$ cat config.mk
export PLATFORM = asap7
export DESIGN_NAME = bf16_mul_arbiter
export DESIGN_NICKNAME = d
export VERILOG_FILES = /design/src/rtl/bf16_mul_arbiter.sv
export SDC_FILE = /design/constraint.sdc
export NUM_CORES = 1
export LEC_CHECK = 0
export BUFFER_PORTS_ARGS = -buffer_cell BUFx2_ASAP7_75t_R
export CAP_MARGIN = 20
export CORE_MARGIN = 1
export CORE_UTILIZATION = 53
export CORNER = WC
export CTS_CLUSTER_DIAMETER = 40
export CTS_CLUSTER_SIZE = 28
export DETAILED_ROUTE_END_ITERATION = 10
export PLACE_DENSITY = 0.83
export SYNTH_ARGS = -nofsm -noshare
export SYNTH_HDL_FRONTEND = slang
export SYNTH_SLANG_ARGS = --single-unit
$ cat constraint.sdc
# times in ps, capacitances in fF
create_clock -name clk -period 600 [get_ports clk]
set_clock_uncertainty 10 [all_clocks]
set_input_delay 90 -clock clk [delete_from_list [all_inputs] [get_ports clk]]
set_output_delay 90 -clock clk [all_outputs]
set_load 5 [all_outputs]
$ cat src/rtl/bf16_mul_arbiter.sv
// Round-robin arbiter sharing one pipelined bf16 multiplier among N requesters.
// Each issued op carries its requester ID down a tag pipe matched to the multiplier latency.
module bf16_mul_arbiter #(
   parameter int N   = 4,
   parameter int LAT = 3,
   parameter int IDW = $clog2(N),
   parameter int CW  = $clog2(LAT + 2)
) (
   input  logic              clk,
   input  logic              rst,
   input  logic [N-1:0]      req_valid,
   input  logic [16*N-1:0]   req_a,
   input  logic [16*N-1:0]   req_b,
   output logic [N-1:0]      req_ready,
   output logic [N-1:0]      rsp_valid,
   output logic [15:0]       rsp_result,
   output logic [IDW-1:0]    rsp_id,
   output logic [15:0]       mul_a,
   output logic [15:0]       mul_b,
   output logic              mul_in_valid,
   input  logic [15:0]       mul_result,
   input  logic              mul_out_valid,
   input  logic              pause,
   output logic              idle,
   output logic [CW-1:0]     inflight,
   output logic              err
);

   logic [IDW-1:0] ptr;
   logic [IDW-1:0] grant_id;
   logic           grant_found;
   logic [15:0]    sel_a;
   logic [15:0]    sel_b;
   logic           handshake;
   logic [IDW-1:0] issue_id;
   logic [LAT-1:0] tag_v;
   logic [IDW-1:0] tag_id [LAT];
   logic           exit_v;
   logic [IDW-1:0] exit_id;
   logic           rsp_fire;

   // Scan ptr, ptr+1, ... wrapping at N; the first valid lane wins.
   always_comb begin
      logic [IDW:0] lane;
      lane        = '0;
      grant_found = 1'b0;
      grant_id    = '0;
      sel_a       = '0;
      sel_b       = '0;
      for (int k = 0; k < N; k++) begin
         lane = {1'b0, ptr} + (IDW+1)'(k);
         if (lane >= (IDW+1)'(N)) begin
            lane = lane - (IDW+1)'(N);
         end
         if (!grant_found && req_valid[lane[IDW-1:0]]) begin
            grant_found = 1'b1;
            grant_id    = lane[IDW-1:0];
            sel_a       = req_a[{lane[IDW-1:0], 4'b0000} +: 16];
            sel_b       = req_b[{lane[IDW-1:0], 4'b0000} +: 16];
         end
      end
   end

   assign handshake = !pause && grant_found;

   always_comb begin
      req_ready = '0;
      if (handshake) begin
         req_ready[grant_id] = 1'b1;
      end
   end

   always_ff @(posedge clk) begin
      if (rst) begin
         ptr          <= '0;
         mul_a        <= '0;
         mul_b        <= '0;
         mul_in_valid <= 1'b0;
         issue_id     <= '0;
      end else begin
         mul_in_valid <= handshake;
         if (handshake) begin
            mul_a    <= sel_a;
            mul_b    <= sel_b;
            issue_id <= grant_id;
            ptr      <= (grant_id == IDW'(N-1)) ? '0 : grant_id + IDW'(1);
         end
      end
   end

   // Stage 0 samples the issue strobe, so the last stage lines up with mul_out_valid.
   always_ff @(posedge clk) begin
      if (rst) begin
         tag_v <= '0;
         for (int s = 0; s < LAT; s++) begin
            tag_id[s] <= '0;
         end
      end else begin
         tag_v[0]  <= mul_in_valid;
         tag_id[0] <= issue_id;
         for (int s = 1; s < LAT; s++) begin
            tag_v[s]  <= tag_v[s-1];
            tag_id[s] <= tag_id[s-1];
         end
      end
   end

   assign exit_v     = tag_v[LAT-1];
   assign exit_id    = tag_id[LAT-1];
   assign rsp_fire   = exit_v && mul_out_valid;
   assign rsp_id     = exit_id;
   assign rsp_result = mul_result;

   always_comb begin
      rsp_valid = '0;
      if (rsp_fire) begin
         rsp_valid[exit_id] = 1'b1;
      end
   end

   always_ff @(posedge clk) begin
      if (rst) begin
         inflight <= '0;
         err      <= 1'b0;
      end else begin
         if (handshake && !rsp_fire && inflight != CW'(LAT+1)) begin
            inflight <= inflight + CW'(1);
         end else if (!handshake && rsp_fire && inflight != '0) begin
            inflight <= inflight - CW'(1);
         end
         if (exit_v != mul_out_valid) begin
            err <= 1'b1;
         end
      end
   end

   assign idle = (inflight == '0);

endmodule

[Word level (Yosys, flattened, before mapping)]
Memories as Yosys holds them, arrays and structs flattened.
Index checks and enable logic that the tools add are counted.
Cells by class
  reductions and logical operators: 20
  shifts and indexed selects: 8
  add/sub/neg operators: 10
  eq/ne operators: 3
  bitwise logic cells: 3
  magnitude comparators: 12
  muxes and demuxes: 43
Operators with widths (number)
  $shiftx 64x7->16: 8
  $mux 16: 8
  $mux 2: 12
  $lt 2x3->1 const B: 6
  $mux 1: 13
  $logic_and 1x1->1: 11
  $ge 3x3->1 const B: 3
  $bmux 1 s2: 4
  $mux 4: 2
  $sub 2x1->2 const B: 4
  $add 2x2->3 const B: 2
  $logic_not 1->1: 6
  $mux 3: 2
  $demux 1 s2: 2
  $ge 2x1->1 const B: 2
  $add 2x1->3 const B: 1
  $add 3x1->3 const B: 1
  $ge 2x3->1 const B: 1
  $logic_not 3->1: 1
  $ne 3x3->1 const B: 1
  $or 1x1->1: 3
  $reduce_bool 3->1: 1
  $sub 3x1->3 const B: 1
  $add 2x1->2 const B: 1
  3 further kinds: 3
Word-level totals
  register bits: 44
  memories: 1
  word-level logic and storage cells: 108
  memory bits (writable): 6
  output and inout bits: 64
  bits of input ports: 152
Memories
  tag_id: words 3, bits a word 2, rd ports 3, clocked after Yosys merged registers in 0, wr ports 3, RTL line 37  | logic [IDW-1:0] tag_id [LAT];

[Longest topological paths before layout]
  word-level depth: 20
  gate-level depth with buffers: 11
  depth with buffers taken out: 6

[Worst setup path after synthesis]
OpenSTA, ideal clock, no wires.
  kind: input-to-output
  start: input port req_valid[1]
  end: output port req_ready[3]
  path buffers: 2
  stages: 7
  slack: 89.5 ps
  required time: 500.0 ps
  arrival: 410.5 ps
  cell sequence: BUFx6f -> NOR2x2 -> OA211x2 -> AO32x2 -> BUFx6f -> OR4x1 -> AND2x2
On the way
  longest elaborated chain between the ends: 17
  elaborated cells between the ends (all ways): 29
  those cells by class: order compare (2); mux (19); reduce/logical (8)
RTL lines
  start, declared: RTL line 11  | input logic [N-1:0] req_valid,
  $bmux 1 s2: RTL line 55  | if (!grant_found && req_valid[lane[IDW-1:0]]) begin
  $mux 1 (not written as such): RTL line 55
  $mux 1: RTL line 55
  $logic_not 1->1: RTL line 55
  $logic_and 1x1->1: RTL line 55
  $mux 1: RTL line 55
  $logic_not 1->1: RTL line 55
  $logic_and 1x1->1: RTL line 55
  $mux 1: RTL line 55
  $logic_not 1->1: RTL line 55
  $logic_and 1x1->1: RTL line 55
  $mux 2: RTL line 55
  $lt 2x3->1 (not written as such) / $ge 2x1->1 (equally long branches): RTL line 69  | req_ready[grant_id] = 1'b1;
  $logic_and 1x1->1 (not written as such): RTL line 69
  $mux 1 (not written as such): RTL line 69
  $demux 1 s2: RTL line 69
  $mux 4 *: RTL line 68  | if (handshake) begin
  end, declared: RTL line 14  | output logic [N-1:0] req_ready,
Every way passes the cells marked *; elsewhere a longest branch is shown, timed or not. The select of a mux whose other input is x is not followed.

[Worst setup path after layout]
  start: register ptr[1]
  end: output port req_ready[3]
On the way
  longest elaborated chain between the ends: 19
  elaborated cells between the ends (all ways): 44
  those cells by class: add/sub (7); order compare (6); mux (23); reduce/logical (8)
RTL lines
  start, declared: RTL line 29  | logic [IDW-1:0] ptr;
  start signal, assigned: RTL line 86  | ptr <= (grant_id == IDW'(N-1)) ? '0 : grant_id + IDW'(1);
  branches (longest 18 deep; another with $add 2x1->3)
  $mux 4 *: RTL line 68
Every way passes the cells marked *. The select of a mux whose other input is x is not followed.

==> impl_metrics.py <==
metrics = {
    "floorplanning": {
        "fp.dieArea_um2": 214,
        "chipHeight_um": 14.6,
        "die_x_um": 14.6,
        "core_area_um2": 156,
        "start_util_pct": 54.1,
        "io_pins": 216,
        "rows": 46,
    },
    "routing": {
        "route.detailed.drc": 0,
        "wirelength_mm": 2.12,
        "ant_nets": 0,
        "first_iter_violations": 332,
        "firstDrtPassIters": 4,
        "vias_per_cell": 7.98,
        "wire_per_inst_um": 2.19,
        "num_vias": 7700,
    },
    "setup_path": {
        "critPathLaunch": "ptr[1]",
        "r2r-end": "mul_b[9]",
        "required_ps": 500,
        "cp_data_arrival_time_ps": 516,
        "path_class": "register to primary output",
        "critical-path-top-delay-family": "flip-flops",
        "crit_path_max_fanout": 5,
        "path_depth": 6,
        "cp_cell_sequence": "BUFx6f -> AO21x1 -> AO32x2 -> OR4x1 -> AND2x2 -> BUFx6f",
        "critPathBufInv": 2,
        "cp_slowest_cell": "DFFHQNx3",
        "crit-reg2reg-launch": "ptr[0]",
        "crit_end": "req_ready[3]",
        "end_kind": "primary output",
        "cp_common_cell": "BUFx6f",
        "rrSetupSlack_ps": 22,
        "crit_path_max_incr_delay_ps": 134,
        "crit_path_start_kind": "register",
        "reg2regPathDepth": 7,
    },
    "status": {
        "run_status": "finished, violations left",
        "violations": "negative setup slack",
    },
    "clock_network": {
        "cts_buffers": 5,
        "clk_pin_slew_ps": 50,
        "cts_sinks": 50,
        "cts_tree": "done",
        "clk_latency_ps": 88,
        "ctsLongestPathBuffers": 2,
        "cts_root_buffer": "BUFx4",
        "cts_max_level": 2,
    },
    "sta": {
        "finalSetupViolCount": 4,
        "hold_viol": 0,
        "rsz0062_at_grt": "yes",
        "tightest_slew_ps": 280,
        "finalMaxSlewViolations": 0,
        "fin_hold_ws_ps": 48.2,
        "fin_crit_sh_pct": 103,
        "max_freq_ghz": 1.62,
        "setup_ws_ps": -16.4,
        "maxSlewHeadroom_pct": 12.6,
        "min_period_ps": 616,
    },
    "synth": {
        "yosysSeqAreaShare_pct": 17.3,
        "ys_warn_count": 2,
        "synthCells": 762,
        "async_flop_share_pct": 0,
        "yosys_register_bits": 50,
        "ys_types": 30,
        "synth_area_um2": 84.5,
        "syn_nets": 914,
        "postSynthAreaPerCell_um2": 0.111,
        "synthFlopType": "DFFHQNx1",
    },
    "flow_run": {
        "cap_viol_max_count": 0,
    },
    "power": {
        "ir_worst_vdd_mv": 1.42,
        "pwr-share-clk_pct": 20.4,
        "comb_power_share_pct": 51.7,
        "internal_power_mw": 0.212,
        "p_switching_mw": 0.118,
        "pwr-share-seq_pct": 27.8,
        "power.leakage_nw": 1080,
        "cellPowerDensity_nw_per_um2": 3420,
        "swShare_pct": 35.6,
    },
    "hold_path": {
        "hp-class": "input pin to register",
    },
    "layout": {
        "drive_gt1_share_pct": 48.6,
        "design_area_um2": 96.6,
        "fin_nets": 1024,
        "final_cells": 965,
        "fillers": 879,
        "final_common_cell": "BUFx2",
        "final_cell_mix": "BUFx2 (193), AO21x1 (123), AND2x2 (117)",
        "antenna_cells": 0,
        "area_growth_pct": 14.2,
        "fin_util_pct": 61.8,
    },
    "placed_design": {
        "io_buffer_count": 183,
        "dp_slack_ps": 23.9,
        "place_hpwl_mm": 1.59,
        "place_congestion": 0.606,
        "placed_area_um2": 94.0,
        "placed_cells": 953,
    },
    "global_route": {
        "track_usage_pct": 11.7,
        "grt_first_pass_wirelength_mm": 3.33,
        "grt_remaining_overflow": 0,
        "grt_start_max_net_pins": 78,
        "grt_pass1_vias": 7241,
    },
}
-- cell families after synthesis --
logic type / after synthesis / share of synthesized area [%]
compound gates: 335 / 47.7
simple gates: 200 / 21.1
buf+inv: 175 / 13.6
flops: 50 / 17.3
xor+xnor: 2 / 0.380
-- sequential cells by signal, summed over array words and instances, names as in the netlist --
name	flops
mul_a	16
mul_b	16
tag_id	6
inflight	3
tag_v	3
issue_id	2
ptr	2
err	1
mul_in_valid	1
-- metal layers --
layer | GRT usage, % | vias up | routed length (um)
M1 | - | 2984 | -
M2 | 26.1 | 3883 | 708
M3 | 23.4 | 667 | 990
M4 | 3.22 | 154 | 282
M5 | 4.21 | 12 | 134
M6 | 0.181 | 0 | 1
M7 | 0 | - | 0
-- cell usage after synthesis, types with 2 or more instances --
cell type / number / area share (%)
AO21x1: 124 / 13
AND2x2: 117 / 12
BUFx2: 77 / 6.6
OA211x2: 73 / 10
INVx1: 68 / 3.5
AO221x1: 67 / 12
DFFHQNx1: 50 / 17
NAND2x1: 24 / 2.5
BUFx3: 23 / 2.4
AOI21x1: 22 / 3.0
OR3x1: 22 / 2.3
AOI211x1: 21 / 4.3
AOI221x1: 19 / 4.6
NOR2x1: 16 / 1.7
AND3x1: 9 / 0.93
BUFx6f: 4 / 0.69
OA21x2: 4 / 0.48
OR4x1: 4 / 0.48
AO32x2: 2 / 0.31
BUFx4f: 2 / 0.28
NOR2x2: 2 / 0.35
NOR3x1: 2 / 0.38
OR2x2: 2 / 0.21
XNOR2x2: 2 / 0.38
-- power by group through the flow --
stage                     sequential (mW)  combinational [mW]  clock [mW]
after floorplan                    0.0932               0.146           0
after global placement             0.0953               0.166           0
after detailed placement           0.0953               0.168           0
after CTS                          0.0919               0.170      0.0680
after global routing               0.0924               0.179      0.0701
final                              0.0919               0.171      0.0676
-- worst reg2reg max path, stage by stage, from the launching register on --
cell      delay [ps]
DFFHQNx3         147
INVx4             25
BUFx3            109
AOI21x1           98
OR3x1             54
AO21x1            31
OA211x2           57
AOI211x1          22
-- per-stage QoR --
| step | power, mW | TNS [ps] |
|---|---|---|
| floorplan | 0.239 | 0 |
| global placement | 0.261 | 0 |
| detailed placement | 0.263 | 0 |
| CTS | 0.330 | -30.9 |
| global route | 0.341 | -98.7 |
| finish | 0.331 | -41.5 |
-- final cells by class --
class | instances | area (um^2) | share of cell area (%)
clock buffer | 7 | 1.39 | 1.43
multi-input combinational | 537 | 58.5 | 60.6
timing repair buffer | 209 | 16.0 | 16.5
tap | 92 | 2.68 | 2.78
sequential | 50 | 14.6 | 15.2
clock inverter | 1 | 0.321 | 0.332
inverter | 69 | 3.09 | 3.20
-- worst min-delay path by stage --
stage,startpoint,to,slack (ps),cells past startpoint
global route,pause,mul_in_valid,47,3
detailed placement,tag_v[1],tag_v[2],63,1
finish,pause,mul_in_valid,48,3
CTS,pause,mul_in_valid,47,3
global placement,tag_v[0],tag_v[1],62,1
floorplan,tag_id[0][0],tag_id[0][2],62,1
-- timing repair --
item	CTS	global route
gates resized for setup	16	0
setup buffers	2	2
pin swaps	4	1
endpoints found under the hold margin	0	0
setup endpoints to repair	4	6
hold buffers	0	0
No activity file was read; power rests on OpenSTA's default activity.
